### src/rtl/alu_rot_arbiter_if.sv
// Handshake bundle between two issue-side requesters, the shared rotate-right
// ALU arbiter and the result consumer.
//   req0_* / req1_* : valid/ready request channels carrying operand a and rotate amount b
//   rsp_*           : valid/ready response channel carrying the result r and requester id
// Modports:
//   master : issue/consumer side (drives valids, operands and rsp_ready)
//   slave  : arbiter side (drives readies and the response)
interface alu_rot_arbiter_if #(
    parameter int unsigned DATA_W = 7,
    parameter int unsigned AMT_W  = 3
);
    logic              req0_valid;
    logic              req0_ready;
    logic [DATA_W-1:0] req0_a;
    logic [AMT_W-1:0]  req0_b;
    logic              req1_valid;
    logic              req1_ready;
    logic [DATA_W-1:0] req1_a;
    logic [AMT_W-1:0]  req1_b;
    logic              rsp_valid;
    logic              rsp_ready;
    logic [DATA_W-1:0] rsp_r;
    logic              rsp_id;

    modport master (
        output req0_valid, req0_a, req0_b,
        output req1_valid, req1_a, req1_b,
        output rsp_ready,
        input  req0_ready, req1_ready,
        input  rsp_valid, rsp_r, rsp_id
    );

    modport slave (
        input  req0_valid, req0_a, req0_b,
        input  req1_valid, req1_a, req1_b,
        input  rsp_ready,
        output req0_ready, req1_ready,
        output rsp_valid, rsp_r, rsp_id
    );
endinterface

### src/rtl/alu_rot_arbiter.sv
// Shares one 7-bit rotate-right datapath between two requesters with round-robin
// arbitration. One operation in flight: IDLE (accept) -> EXEC (compute) -> RESP (hold
// result until consumed).
// Ports:
//   clk      : clock, all state updates on the rising edge
//   rst      : synchronous reset, active-high
//   bus      : request/response handshake bundle (slave side)
//   busy     : high whenever the FSM is not idle
//   op_count : completed response handshakes, wraps
module alu_rot_arbiter #(
    parameter int unsigned DATA_W = 7,  // fixed by the rotator
    parameter int unsigned AMT_W  = 3,  // fixed by the rotator
    parameter int unsigned CNT_W  = 8
) (
    input  logic             clk,
    input  logic             rst,
    alu_rot_arbiter_if.slave bus,
    output logic             busy,
    output logic [CNT_W-1:0] op_count
);
    typedef enum logic [1:0] {StIdle, StExec, StResp} state_e;

    state_e              state_q, state_d;
    logic                last_grant_q, last_grant_d;
    logic [DATA_W-1:0]   op_a_q, op_a_d;
    logic [AMT_W-1:0]    op_b_q, op_b_d;
    logic                op_id_q, op_id_d;
    logic                rsp_valid_q, rsp_valid_d;
    logic [DATA_W-1:0]   rsp_r_q, rsp_r_d;
    logic                rsp_id_q, rsp_id_d;
    logic [CNT_W-1:0]    op_count_q, op_count_d;

    logic                grant1;
    logic                ready0, ready1;
    logic [2*DATA_W-1:0] rot_wide;
    logic [DATA_W-1:0]   rot_res;

    // Shifting the doubled operand rotates; an amount of 7 is a full turn and yields A.
    assign rot_wide = {op_a_q, op_a_q} >> op_b_q;
    assign rot_res  = rot_wide[DATA_W-1:0];

    // On contention the requester that did not win last time is granted.
    always_comb begin
        grant1 = bus.req1_valid;
        if (bus.req0_valid && bus.req1_valid) begin
            grant1 = ~last_grant_q;
        end
    end

    assign ready0 = (state_q == StIdle) && !rst && bus.req0_valid && !grant1;
    assign ready1 = (state_q == StIdle) && !rst && bus.req1_valid && grant1;

    always_comb begin
        state_d      = state_q;
        last_grant_d = last_grant_q;
        op_a_d       = op_a_q;
        op_b_d       = op_b_q;
        op_id_d      = op_id_q;
        rsp_valid_d  = rsp_valid_q;
        rsp_r_d      = rsp_r_q;
        rsp_id_d     = rsp_id_q;
        op_count_d   = op_count_q;
        unique case (state_q)
            StIdle: begin
                if (ready0 || ready1) begin
                    op_a_d       = grant1 ? bus.req1_a : bus.req0_a;
                    op_b_d       = grant1 ? bus.req1_b : bus.req0_b;
                    op_id_d      = grant1;
                    last_grant_d = grant1;
                    state_d      = StExec;
                end
            end
            StExec: begin
                rsp_r_d     = rot_res;
                rsp_id_d    = op_id_q;
                rsp_valid_d = 1'b1;
                state_d     = StResp;
            end
            StResp: begin
                if (bus.rsp_ready) begin
                    rsp_valid_d = 1'b0;
                    op_count_d  = op_count_q + CNT_W'(1);
                    state_d     = StIdle;
                end
            end
            default: state_d = StIdle;
        endcase
    end

    always_ff @(posedge clk) begin
        if (rst) begin
            state_q      <= StIdle;
            last_grant_q <= 1'b1;
            op_a_q       <= '0;
            op_b_q       <= '0;
            op_id_q      <= 1'b0;
            rsp_valid_q  <= 1'b0;
            rsp_r_q      <= '0;
            rsp_id_q     <= 1'b0;
            op_count_q   <= '0;
        end else begin
            state_q      <= state_d;
            last_grant_q <= last_grant_d;
            op_a_q       <= op_a_d;
            op_b_q       <= op_b_d;
            op_id_q      <= op_id_d;
            rsp_valid_q  <= rsp_valid_d;
            rsp_r_q      <= rsp_r_d;
            rsp_id_q     <= rsp_id_d;
            op_count_q   <= op_count_d;
        end
    end

    assign bus.req0_ready = ready0;
    assign bus.req1_ready = ready1;
    assign bus.rsp_valid  = rsp_valid_q;
    assign bus.rsp_r      = rsp_r_q;
    assign bus.rsp_id     = rsp_id_q;
    assign busy           = (state_q != StIdle);
    assign op_count       = op_count_q;
endmodule

### src/flat_wrapper.sv
// flat-port wrapper written by rule: the top's interface ports become plain ports
module alu_rot_arbiter_flat 
#(
    parameter int unsigned DATA_W = 7,                         
    parameter int unsigned AMT_W  = 3,                         
    parameter int unsigned CNT_W  = 8
)
  (clk, rst, busy, op_count, bus_req0_valid, bus_req0_a, bus_req0_b, bus_req1_valid, bus_req1_a, bus_req1_b, bus_rsp_ready, bus_req0_ready, bus_req1_ready, bus_rsp_valid, bus_rsp_r, bus_rsp_id);
  alu_rot_arbiter_if #(.DATA_W(DATA_W), .AMT_W(AMT_W)) bus_i ();
  input  logic clk;
  input  logic rst;
  output logic busy;
  output logic [CNT_W-1:0] op_count;
  input wire logic [$bits(bus_i.req0_valid)-1:0] bus_req0_valid;
  input wire logic [$bits(bus_i.req0_a)-1:0] bus_req0_a;
  input wire logic [$bits(bus_i.req0_b)-1:0] bus_req0_b;
  input wire logic [$bits(bus_i.req1_valid)-1:0] bus_req1_valid;
  input wire logic [$bits(bus_i.req1_a)-1:0] bus_req1_a;
  input wire logic [$bits(bus_i.req1_b)-1:0] bus_req1_b;
  input wire logic [$bits(bus_i.rsp_ready)-1:0] bus_rsp_ready;
  output wire logic [$bits(bus_i.req0_ready)-1:0] bus_req0_ready;
  output wire logic [$bits(bus_i.req1_ready)-1:0] bus_req1_ready;
  output wire logic [$bits(bus_i.rsp_valid)-1:0] bus_rsp_valid;
  output wire logic [$bits(bus_i.rsp_r)-1:0] bus_rsp_r;
  output wire logic [$bits(bus_i.rsp_id)-1:0] bus_rsp_id;
  assign bus_i.req0_valid = bus_req0_valid;
  assign bus_i.req0_a = bus_req0_a;
  assign bus_i.req0_b = bus_req0_b;
  assign bus_i.req1_valid = bus_req1_valid;
  assign bus_i.req1_a = bus_req1_a;
  assign bus_i.req1_b = bus_req1_b;
  assign bus_i.rsp_ready = bus_rsp_ready;
  assign bus_req0_ready = bus_i.req0_ready;
  assign bus_req1_ready = bus_i.req1_ready;
  assign bus_rsp_valid = bus_i.rsp_valid;
  assign bus_rsp_r = bus_i.rsp_r;
  assign bus_rsp_id = bus_i.rsp_id;
  alu_rot_arbiter #(.DATA_W(DATA_W), .AMT_W(AMT_W), .CNT_W(CNT_W)) u_core (.clk(clk), .rst(rst), .bus(bus_i), .busy(busy), .op_count(op_count));
endmodule
### config.mk
export PLATFORM = ihp-sg13g2
export DESIGN_NAME = alu_rot_arbiter_flat
export DESIGN_NICKNAME = d
export VERILOG_FILES = /design/src/rtl/alu_rot_arbiter_if.sv /design/src/rtl/alu_rot_arbiter.sv /design/src/flat_wrapper.sv
export SDC_FILE = /design/constraint.sdc
export NUM_CORES = 1
export LEC_CHECK = 0
export BUFFER_PORTS_ARGS = -buffer_cell sg13g2_buf_2
export CORE_AREA = 20 20 98 101
export CTS_BUF_LIST = sg13g2_buf_16
export CTS_CLUSTER_DIAMETER = 60
export DETAILED_ROUTE_END_ITERATION = 7
export DIE_AREA = 0 0 118 121
export PLACE_DENSITY = 0.84
export SLEW_MARGIN = 25
export SYNTH_ARGS = -nofsm -noshare
export SYNTH_HDL_FRONTEND = slang
export SYNTH_SLANG_ARGS = --single-unit
export TNS_END_PERCENT = 30
### constraint.sdc
create_clock -name clk -period 1.5 [get_ports clk]
set_input_delay 0 -clock clk [delete_from_list [all_inputs] [get_ports clk]]
set_output_delay 0 -clock clk [all_outputs]
set_load 0.05 [all_outputs]
Yosys cells after proc, flatten, opt, wreduce, memory -nomap -nowiden:

Index checks and enable logic that the tools add are counted.

* register bits after elaboration: 31
* input bits: 25
* output and inout bits: 20
* word-level logic and storage cells: 40

* $add $sub $neg: 1
* equal/unequal tests: 4
* shifts and indexed selects: 1
* mux-type cells: 8
* bitwise gates (word level): 1
* reductions and logical operators: 16

Operators by type and width (number)
* 14-bit by 3-bit right shift with 7-bit output: 1
* 8-bit by 1-bit adder with 8-bit output, second input constant: 1
* 2-bit AND reduction: 4
* 7-bit 2-to-1 mux: 1
* 1-bit logical AND: 6
* 2-bit one-hot mux with 3 select lines: 1
* 2-bit 2-to-1 mux: 2
* 2-bit != test, second input constant: 2
* 2-bit nonzero test: 2
* 3-bit 2-to-1 mux: 1
* 2-bit by 1-bit equality test with 1-bit output, second input constant: 1
* 2-bit equality test, second input constant: 1
* 1-bit zero test: 2
* 2-bit zero test: 1
* 1-bit 2-to-1 mux: 2
* 1-bit one-hot mux with 2 select lines: 1
* 1-bit logical OR: 1
* 1-bit inverter: 1

Depth between registers and ports, before layout:

Gate-level depths: netlist of the first run.

* word-level depth: 7
* depth in mapped cells: 7
* depth with buffers taken out: 5

Worst setup path before layout of the first run:

OpenSTA, ideal clock, no wires.

* path kind: register to register
* from: register u_core.op_count_q[1], in the netlist u_core.op_count[1]
* to: register u_core.op_count_q[7], in the netlist u_core.op_count[7]
* data arrival time: 0.889 ns
* data required time: 1.376 ns
* slack: 0.487 ns
* cell stages (with the launch flop): 5
* path buffers: 0
* clock period less this slack: 1.013 ns
* cells stage by stage: dfrbpq_1 -> nand4_1 -> nor4_2 -> xnor2_1 -> nor2_1

* longest elaborated chain between the ends: 1

Ends and longest elaborated chain
* start, declared: RTL line alu_rot_arbiter.sv:31 `logic [CNT_W-1:0] op_count_q, op_count_d;`
* start signal, assigned: RTL line alu_rot_arbiter.sv:110 `op_count_q <= op_count_d;`
* 8-bit by 1-bit adder with 8-bit output: RTL line alu_rot_arbiter.sv:82 `op_count_d = op_count_q + CNT_W'(1);`

No other way between the ends.
A chain may end at the register's enable or synchronous reset.

Final worst setup path of the first run:

* from: register u_core.state_q[0]
* to: register u_core.op_count_q[7], in the netlist u_core.op_count[7]

* longest elaborated chain between the ends: 2

Ends and longest elaborated chain
* start, declared: RTL line alu_rot_arbiter.sv:23 `state_e state_q, state_d;`
* start signal, assigned: RTL line alu_rot_arbiter.sv:92 `state_q <= StIdle;`
* start signal, assigned: RTL line alu_rot_arbiter.sv:102 `state_q <= state_d;`
* 2-bit equality test: RTL line alu_rot_arbiter.sv:63 `unique case (state_q)`
* 2-bit AND reduction (no line)

No other way between the ends.

==> results of run 1 <==
worst max-delay path: stages (launching register included):
cell and delay, ps:
dfrbpq_1 240, nand3b_1 370, nor4_2 230, xnor2_1 130, nor2_1 50
Yosys cell counts:
library cell and instances:
dfrbpq_1 31, buf_8 2, nor3_1 22, nand3b_1 1
buf_2 3, nand3_1 1, buf_4 3, nand4_1 2
mux4_1 7, buf_1 4, o21ai_1 9, inv_1 16
inv_2 1, nor2_1 36, nor4_2 3, and3_1 11
xor2_1 1, nor2b_1 3, xnor2_1 7, buf_16 1
nor3_2 1, a21oi_1 14, tiehi 1, nand2b_2 2
a22oi_1 1, mux2_2 7, nand2_1 9, nor2b_2 1
metal layers:
| layer | routed length [um] | part of all wire [%] | global-route usage [%] | vias to the layer above |
|---|---|---|---|---|
| Metal5 | 0 | 0 | 0 | - |
| Metal4 | 107 | 1.7 | 0 | 0 |
| Metal3 | 2747 | 43 | 9.632 | 18 |
| Metal2 | 3549 | 55 | 17.97 | 716 |
| Metal1 | - | - | - | 850 |
worst paths after layout:
check                           slack, ps                   to              start
worst max-delay path                  350   u_core.op_count[7]  u_core.state_q[0]
worst min-delay path                   70  u_core.last_grant_q                rst
worst max register to register        350   u_core.op_count[7]  u_core.state_q[0]
worst min register to register        310       u_core.op_id_q     u_core.op_id_q
registers in the layout (all words and copies together), names as in the netlist:
register              cells
u_core.op_id_q            1
u_core.bus.rsp_valid      1
u_core.op_count           8
u_core.bus.rsp_r          7
u_core.last_grant_q       1
u_core.op_b_q             3
u_core.op_a_q             7
u_core.state_q            2
u_core.bus.rsp_id         1
cell families after synthesis:
kind of cell | after synthesis | share of synthesized area, %
AND/OR/NAND/NOR | 92 | 25.19
flip-flops | 31 | 44.47
buffers and inverters | 30 | 8.395
AO/OA/AOI/OAI | 24 | 6.428
multiplexers | 14 | 11.90
XOR/XNOR | 8 | 3.401
other | 1 | 0.2125
area by class of cell:
cell class / instances / area share [%]
clock buffer: 9 / 9.391
timing repair buffer: 57 / 11.35
tie: 31 / 5.175
sequential: 31 / 34.93
multi-input combinational: 138 / 36.85
inverter: 17 / 2.170
clock inverter: 1 / 0.1252
per-stage QoR:
| stage | total power, mW | cells | utilization (%) | cell area, um^2 | setup slack, ps |
|---|---|---|---|---|---|
| floorplan | 1.496 | 230 | - | 3632 | 487.2 |
| global placement | 1.550 | 274 | 66.91 | 3934 | 448.3 |
| detailed placement | 1.560 | 274 | 66.91 | 3934 | 367.8 |
| CTS | 2.724 | 284 | 73.95 | 4347 | 356.4 |
| global route | 2.793 | 284 | 73.95 | 4347 | 281.5 |
| finish | 2.719 | 284 | 73.95 | 4347 | 351.0 |
power groups by stage:
stage	registers (mW)	logic (mW)	clock network, mW
2_1_floorplan	1.26	0.237	0
3_3_place_gp	1.24	0.312	0
3_5_place_dp	1.24	0.319	0
4_1_cts	1.23	0.323	1.17
5_1_grt	1.24	0.351	1.20
6_report	1.23	0.324	1.16
==> impl_metrics.csv, run 1 <==
group,metric,value,unit
timing,drv_slew,0,
clock_tree,clk_latency,160,ps
place,gp_congestion,0.5772,
layout,layout_commonest_cell,"buf_2",
routing,first_iter_violations,67,
timing,drv_fanout,0,
timing,finalCritPeriodShare,76.60,%
setup_path,critPathCaptureType,"flop",
setup_path,cp.required,1530,ps
timing,fmax,0.8703,GHz
global_route,overflow,0,
flow_run,drv_cap,0,
clock_tree,numCtsBuffers,9,
global_route,grt_pass1_wl,10070,um
pwr,power_frac_comb,11.9,%
setup_path,critPathLaunchType,"flop",
routing,first_pass_iters,4,
layout,multi_input_area,1602,um^2
routing,via_count,1584,
clock_tree,cts_setup_buffers,0,
timing,finalSetupViolCount,0,
synth,yosys.area.top_type,"dfrbpq_1",
floorplanning,ios,45,
timing,hold_viol,0,
pwr,p_seq_share,45.4,%
timing,tns,0,ps
pwr,clockPowerShare,42.7,%
clock_tree,clock-root-buffer,"buf_16",
synth,ys_seq_area_share,44.47,%
floorplanning,die_area,14280,um^2
synth,synth-warning-count,1,
clock_tree,cts-resized-gates,0,
global_route,grt_pass1_vias,1610,
clock_tree,cts.sinks,31,
routing,drc,0,
synth,synth_area,3415,um^2
floorplanning,die_h,121,um
status,status,"finished clean",
global_route,track_usage,6.597,%
place,post-dp-hpwl,4935,um
clock_tree,cts_tree,"done",
timing,rsz0062_at_grt,"false",
routing,wl_per_cell,22.55,um
pwr,ir_worst_vdd,2614,uV
synth,synthCells,200,
routing,avgViaCountPerCell,5.577,
setup_path,critical_path_class,"reg -> reg",
clock_tree,h-tree-depth,3,
worst_hold_path,holdPathStages,3,
synth,synth_area_leaders,"dfrbpq_1 (44%), mux4_1 (7.8%), nor2_1 (7.7%)",
setup_path,critical_path_peak_fanout,8,
floorplanning,coreArea,5879,um^2
global_route,antenna_found_initial,0,
timing,slew_headroom,85.33,%
layout,layout_common_cells,"buf_2 (44), nor2_1 (36), dfrbpq_1 (31), tiehi (31), nor3_1 (22)",
clock_tree,clk_pin_slew_worst_paths,20,ps
layout,drive_above_1_share,23.94,%
layout,regArea,1519,um^2
timing,hold_ws,67.90,ps
setup_path,rr_worst_depth,4,
synth,synth.distinct_cells,28,
pwr,p_leak,123.9,nW
pwr,intPower,2.214,mW
synth,ys_seq_elements,31,
layout,nFillCells,274,
setup_path,cp.arrival,1180,ps
floorplanning,die_w,118,um
place,io_buffer_count,44,
layout,antenna_cells,0,
layout,nets,310,
timing,worst_slew_pin_slew,367.9,ps
layout,syn_to_final_growth,27.31,%
global_route,grt_max_degree,9,
pwr,cellPowerDensity,625.4,nW/um^2
floorplanning,nWellTaps,0,
timing,clock_skew,2.987,ps
floorplanning,rows,20,
routing,drt-total-wl,6405,um
floorplanning,start_util,58.09,%
clock_tree,cts_hold_buf,0,
pwr,swShare,18.56,%
worst_hold_path,hold_path_class,"in -> reg",
timing,fin_crit,1149,ps
synth,synth.top_cell.area_share,44.47,%
synth,avgSynthCellArea,17.07,um^2
pwr,switchingPower,0.5045,mW
clock_tree,clock_tree.buffer_depth,2,
routing,detail-route-antenna-nets,0,
No activity file was read; power rests on OpenSTA's default activity.
==> run 2, diff against run 1 <==
--- a/config.mk
+++ b/config.mk
@@ -6,12 +6,12 @@
 export NUM_CORES = 1
 export LEC_CHECK = 0
 export BUFFER_PORTS_ARGS = -buffer_cell sg13g2_buf_2
-export CORE_AREA = 20 20 98 101
+export CORE_AREA = 20 20 100 103
 export CTS_BUF_LIST = sg13g2_buf_16
 export CTS_CLUSTER_DIAMETER = 60
 export DETAILED_ROUTE_END_ITERATION = 7
-export DIE_AREA = 0 0 118 121
-export PLACE_DENSITY = 0.84
+export DIE_AREA = 0 0 120 123
+export PLACE_DENSITY = 0.8
 export SLEW_MARGIN = 25
 export SYNTH_ARGS = -nofsm -noshare
 export SYNTH_HDL_FRONTEND = slang
==> constraint.sdc (replaced) <==
create_clock -name clk -period 1.1 [get_ports clk]
set_input_delay 0 -clock clk [delete_from_list [all_inputs] [get_ports clk]]
set_output_delay 0 -clock clk [all_outputs]
set_load 0.05 [all_outputs]
==> run 2 against run 1 <==
Core utilization fell by 4.8 points. Die area up 3.4%. Flip-flop and latch count unchanged. Worst hold slack lost 6.2 ps. Register-to-register slack got worse by 230 ps. Clock-buffer cell count unchanged. Critical path depth up 1. Combinational power increased by 36%. Clock skew fell by 1.3 ps. Cell area up 0.54%. Wire length fell by 9.9%. Total power is 36% higher. Critical endpoint unchanged. Highest routed layer unchanged.
==> impl_metrics.csv, run 2 (synthesized netlist as in run 1, its figures left out) <==
group,metric,value,unit
setup_path,cp.required,1140,ps
place,dp_cells,277,
setup_path,rr_worst_depth,5,
floorplanning,ios,45,
routing,avgViaCountPerCell,5.286,
global_route,grtUsagemetal3,9.263,%
floorplanning,die_h,123,um
global_route,grt_max_degree,9,
pwr,p_leak,148.9,nW
global_route,grt_pass1_vias,1613,
global_route,gr-usage-metal2,13.35,%
clock_tree,cts-resized-gates,0,
floorplanning,die_w,120,um
global_route,antenna_found_initial,0,
timing,finalSetupViolCount,0,
clock_tree,h-tree-depth,3,
clock_tree,cts_hold_buf,0,
floorplanning,die_area,14760,um^2
layout,syn_to_final_growth,28.00,%
floorplanning,start_util,53.99,%
setup_path,cp_cell_sequence,"nand3b_1, buf_1, nor4_2, xnor2_1, nor2_1",
place,dp_slack,122.8,ps
clock_tree,clk_pin_slew_worst_paths,20,ps
setup_path,critPathCaptureType,"flop",
global_route,grt_pass1_wl,9043,um
layout,antenna_cells,0,
setup_path,critical_path_peak_fanout,7,
layout,final_util,69.11,%
setup_path,cpMaxStageDelayCell,"dfrbpq_1",
layout,nets,313,
timing,drv_slew,0,
layout,largest_reg_flops,8,
global_route,top_usage_layer,"Metal2",
routing,detail-route-antenna-nets,0,
timing,setup_ws,118.2,ps
routing,first_iter_violations,64,
worst_hold_path,holdPathStages,3,
global_route,overflow,0,
timing,hold_ws,61.68,ps
setup_path,cp.arrival,1020,ps
place,io_buffer_count,44,
timing,drv_fanout,0,
worst_hold_path,hold_path_class,"in -> reg",
flow_run,drv_cap,0,
timing,clock_skew,1.663,ps
timing,fin_crit,981.8,ps
layout,regArea,1519,um^2
timing,finalCritPeriodShare,89.25,%
layout,final_cells,287,
routing,first_pass_iters,4,
floorplanning,nWellTaps,0,
clock_tree,cts_tree,"done",
pwr,cellPowerDensity,847.5,nW/um^2
floorplanning,coreArea,6325,um^2
routing,drc,0,
setup_path,critPathLaunchType,"flop",
global_route,track_usage,5.550,%
layout,multi_input_area,1602,um^2
timing,tns,0,ps
layout,layout_common_cells,"buf_2 (45), nor2_1 (36), dfrbpq_1 (31), tiehi (31), nor3_1 (22)",
layout,nFillCells,312,
global_route,metal4_usage,0,%
routing,drt-total-wl,5768,um
timing,slew_headroom,87.51,%
timing,rsz0062_at_grt,"false",
place,gp_congestion,0.5522,
setup_path,critPathMaxStageDelay,240,ps
timing,worst_slew_pin_slew,313.3,ps
pwr,ir_worst_vdd,4548,uV
layout,layout_commonest_cell,"buf_2",
clock_tree,numCtsBuffers,9,
clock_tree,clock_tree.buffer_depth,2,
setup_path,critical_path_class,"reg -> reg",
clock_tree,clock-root-buffer,"buf_16",
routing,wl_per_cell,20.10,um
timing,hold_viol,0,
clock_tree,cts_setup_buffers,0,
layout,drive_above_1_share,24.04,%
place,post-dp-hpwl,4666,um
timing,fmax,1.019,GHz
floorplanning,rows,21,
clock_tree,cts.sinks,31,
routing,via_count,1517,
clock_tree,clk_latency,160,ps
status,status,"finished clean",
==> run 2: routing by layer <==
metal / routed length [um] / vias to the layer above
Metal5: 0 / -
Metal4: 38 / 0
Metal3: 2717 / 11
Metal2: 3012 / 650
Metal1: - / 856
==> run 2: cell type report <==
type | instances | area share [%]
clock buffer | 9 | 9.340
multi-input combinational | 138 | 36.65
inverter | 17 | 2.159
clock inverter | 1 | 0.1245
sequential | 31 | 34.74
timing repair buffer | 60 | 11.83
tie | 31 | 5.147
==> run 2: worst paths after layout <==
kind | startpoint | to | slack [ps]
max | u_core.state_q[1] | u_core.op_count[7] | 120
min | bus_req1_valid | u_core.op_id_q | 60
max reg2reg | u_core.state_q[1] | u_core.op_count[7] | 120
min reg2reg | u_core.bus.rsp_id | u_core.bus.rsp_id | 310
==> run 2: through the flow <==
stage	power [mW]	area [um^2]
2_1_floorplan	2.040	3632
3_3_place_gp	2.119	3957
3_5_place_dp	2.130	3957
4_1_cts	3.723	4371
5_1_grt	3.809	4371
6_report	3.704	4371
==> run 2: power by group <==
group	switching (mW)	internal, mW
clock	0.396	1.19
combinational	0.234	0.208
sequential	0.0518	1.63
==> run 2: critical path: cells and delay by family, from the launching register on <==
kind | cells | cell delay [ps]
buf+inv | 1 | 160
simple gates | 3 | 330
flops | 1 | 240
xor+xnor | 1 | 120
==> run 3, diff against run 2 <==
--- a/config.mk
+++ b/config.mk
@@ -6,12 +6,11 @@
 export NUM_CORES = 1
 export LEC_CHECK = 0
 export BUFFER_PORTS_ARGS = -buffer_cell sg13g2_buf_2
-export CORE_AREA = 20 20 100 103
+export CORE_AREA = 20 20 138 141
 export CTS_BUF_LIST = sg13g2_buf_16
 export CTS_CLUSTER_DIAMETER = 60
 export DETAILED_ROUTE_END_ITERATION = 7
-export DIE_AREA = 0 0 120 123
-export PLACE_DENSITY = 0.8
+export DIE_AREA = 0 0 158 161
 export SLEW_MARGIN = 25
 export SYNTH_ARGS = -nofsm -noshare
 export SYNTH_HDL_FRONTEND = slang
==> run 3 against run 2 <==
Clock-buffer cell count is the same. Sequential share of layout area about the same. Clock power is essentially flat. Global-route usage shrank 1.9 points. Setup slack barely moved. Critical path depth unchanged. Flip-flop and latch count unchanged. Worst hold slack improved by 40 ps. Cell area about the same. Non-clock buffer count is the same. Core utilization fell by 37 points. Critical endpoint is now u_core.op_b_q[0]. Highest routed layer unchanged.
==> impl_metrics.csv, run 3 (synthesized netlist as in run 1, its figures left out) <==
group,metric,value,unit
timing,fin_crit,981.7,ps
status,status,"finished clean",
place,io_buffer_count,44,
floorplanning,die_w,158,um
layout,drive_above_1_share,24.04,%
pwr,fin_total_pwr,3.725,mW
clock_tree,clock_tree.buffer_depth,2,
place,dp_slack,125.3,ps
setup_path,critical_path_peak_fanout,8,
routing,via_count,1535,
floorplanning,die_h,161,um
clock_tree,clock-root-buffer,"buf_16",
layout,layout_common_cells,"buf_2 (44), nor2_1 (36), dfrbpq_1 (31), tiehi (31), nor3_1 (22)",
floorplanning,ios,45,
routing,drt-total-wl,6506,um
global_route,antenna_found_initial,0,
setup_path,critPathLaunchType,"flop",
clock_tree,h-tree-depth,3,
pwr,p_leak,607.4,nW
global_route,grt_pass1_wl,9964,um
timing,clock_skew,2.535,ps
global_route,overflow,0,
layout,syn_to_final_growth,28.06,%
clock_tree,cts.sinks,31,
routing,detail-route-antenna-nets,0,
routing,avgViaCountPerCell,5.348,
routing,wl_per_cell,22.67,um
timing,finalSetupViolCount,0,
global_route,grtUsagemetal3,6.334,%
layout,nets,313,
setup_path,cp.required,1130,ps
timing,fmax,1.019,GHz
layout,largest_reg_flops,8,
timing,hold_viol,0,
timing,drv_fanout,0,
setup_path,cp.arrival,1020,ps
clock_tree,clk_pin_slew_worst_paths,20,ps
timing,slew_headroom,87.26,%
place,post-dp-hpwl,5264,um
setup_path,critPathCaptureType,"flop",
pwr,ir_worst_vdd,6943,uV
layout,layout_commonest_cell,"buf_2",
setup_path,critical_path_class,"reg -> reg",
global_route,grt_pass1_vias,1667,
flow_run,drv_cap,0,
worst_hold_path,hold_path_class,"in -> reg",
clock_tree,numCtsBuffers,9,
timing,tns,0,ps
timing,rsz0062_at_grt,"false",
timing,drv_slew,0,
clock_tree,cts_tree,"done",
floorplanning,die_area,25440,um^2
floorplanning,nWellTaps,0,
routing,first_iter_violations,64,
global_route,metal4_usage,0,%
timing,worst_slew_pin_slew,319.5,ps
floorplanning,coreArea,13780,um^2
pwr,cellPowerDensity,851.8,nW/um^2
global_route,gr-usage-metal2,8.273,%
routing,first_pass_iters,4,
clock_tree,cts_setup_buffers,0,
place,gp_congestion,0.5432,
floorplanning,rows,31,
timing,setup_ws,118.3,ps
global_route,track_usage,3.611,%
global_route,grt_max_degree,9,
global_route,top_usage_layer,"Metal2",
floorplanning,start_util,24.78,%
timing,finalCritPeriodShare,89.25,%
layout,antenna_cells,0,
routing,drc,0,
clock_tree,clk_latency,160,ps
run 3: changes by cell type in the layout (fill, tap and decap cells not counted):
| cell | previous run | this run |
|---|---|---|
| nand2_2 | 0 | 1 |
| buf_2 | 45 | 44 |
| buf_1 | 15 | 16 |
| nand2_1 | 9 | 8 |
run 3: metrics by stage:
| stage | utilization [%] | cells | cell area (um^2) | hold WS, ps |
|---|---|---|---|---|
| 2_1_floorplan | - | 230 | 3632 | 147.3 |
| 3_3_place_gp | 28.70 | 277 | 3955 | 262.4 |
| 3_5_place_dp | 28.70 | 277 | 3955 | 269.1 |
| 4_1_cts | 31.71 | 287 | 4369 | 95.05 |
| 5_1_grt | 31.73 | 287 | 4373 | 108.3 |
| 6_report | 31.73 | 287 | 4373 | 101.6 |
run 3: critical path, stage by stage (launching register included):
cell	delay, ps
dfrbpq_1	200
nor3_2	160
nand2b_2	100
buf_1	160
nor3_1	170
nor3_1	60
run 3: where the power goes:
group / switching (mW) / internal [mW] / total [mW]
Clock: 0.409 / 1.19 / 1.60
Combinational: 0.241 / 0.208 / 0.449
Sequential: 0.0515 / 1.63 / 1.68
Total: 0.702 / 3.02 / 3.72
run 3: worst paths after layout:
path,startpoint,depth (start not counted),slack [ps],end
worst max-delay path,u_core.state_q[1],5,120,u_core.op_b_q[0]
worst min-delay path,bus_rsp_ready,4,100,u_core.state_q[1]
worst max register to register,u_core.state_q[1],5,120,u_core.op_b_q[0]
worst min register to register,u_core.op_id_q,2,300,u_core.bus.rsp_id
run 3: layout make-up:
type                    count  area (um^2)
clock inverters             1        5.443
fillers                   924         9408
flip-flops and latches     31         1519
tie cells                  31        225.0
inverters                  17        94.35
clock buffers               9        408.2
repair buffers             60        515.3
multi-input cells         138         1606
run 3: what timing repair did:
item                       4_1_cts  5_1_grt
gates resized for setup          0        1
hold buffers                     0        0
setup endpoints to repair        0        1
hold endpoints to repair         0        0
run 3: layer usage:
layer | vias up | wire length, um
Metal3 | 9 | 3206
Metal5 | - | 0
Metal1 | 860 | -
Metal4 | 0 | 22
Metal2 | 666 | 3277
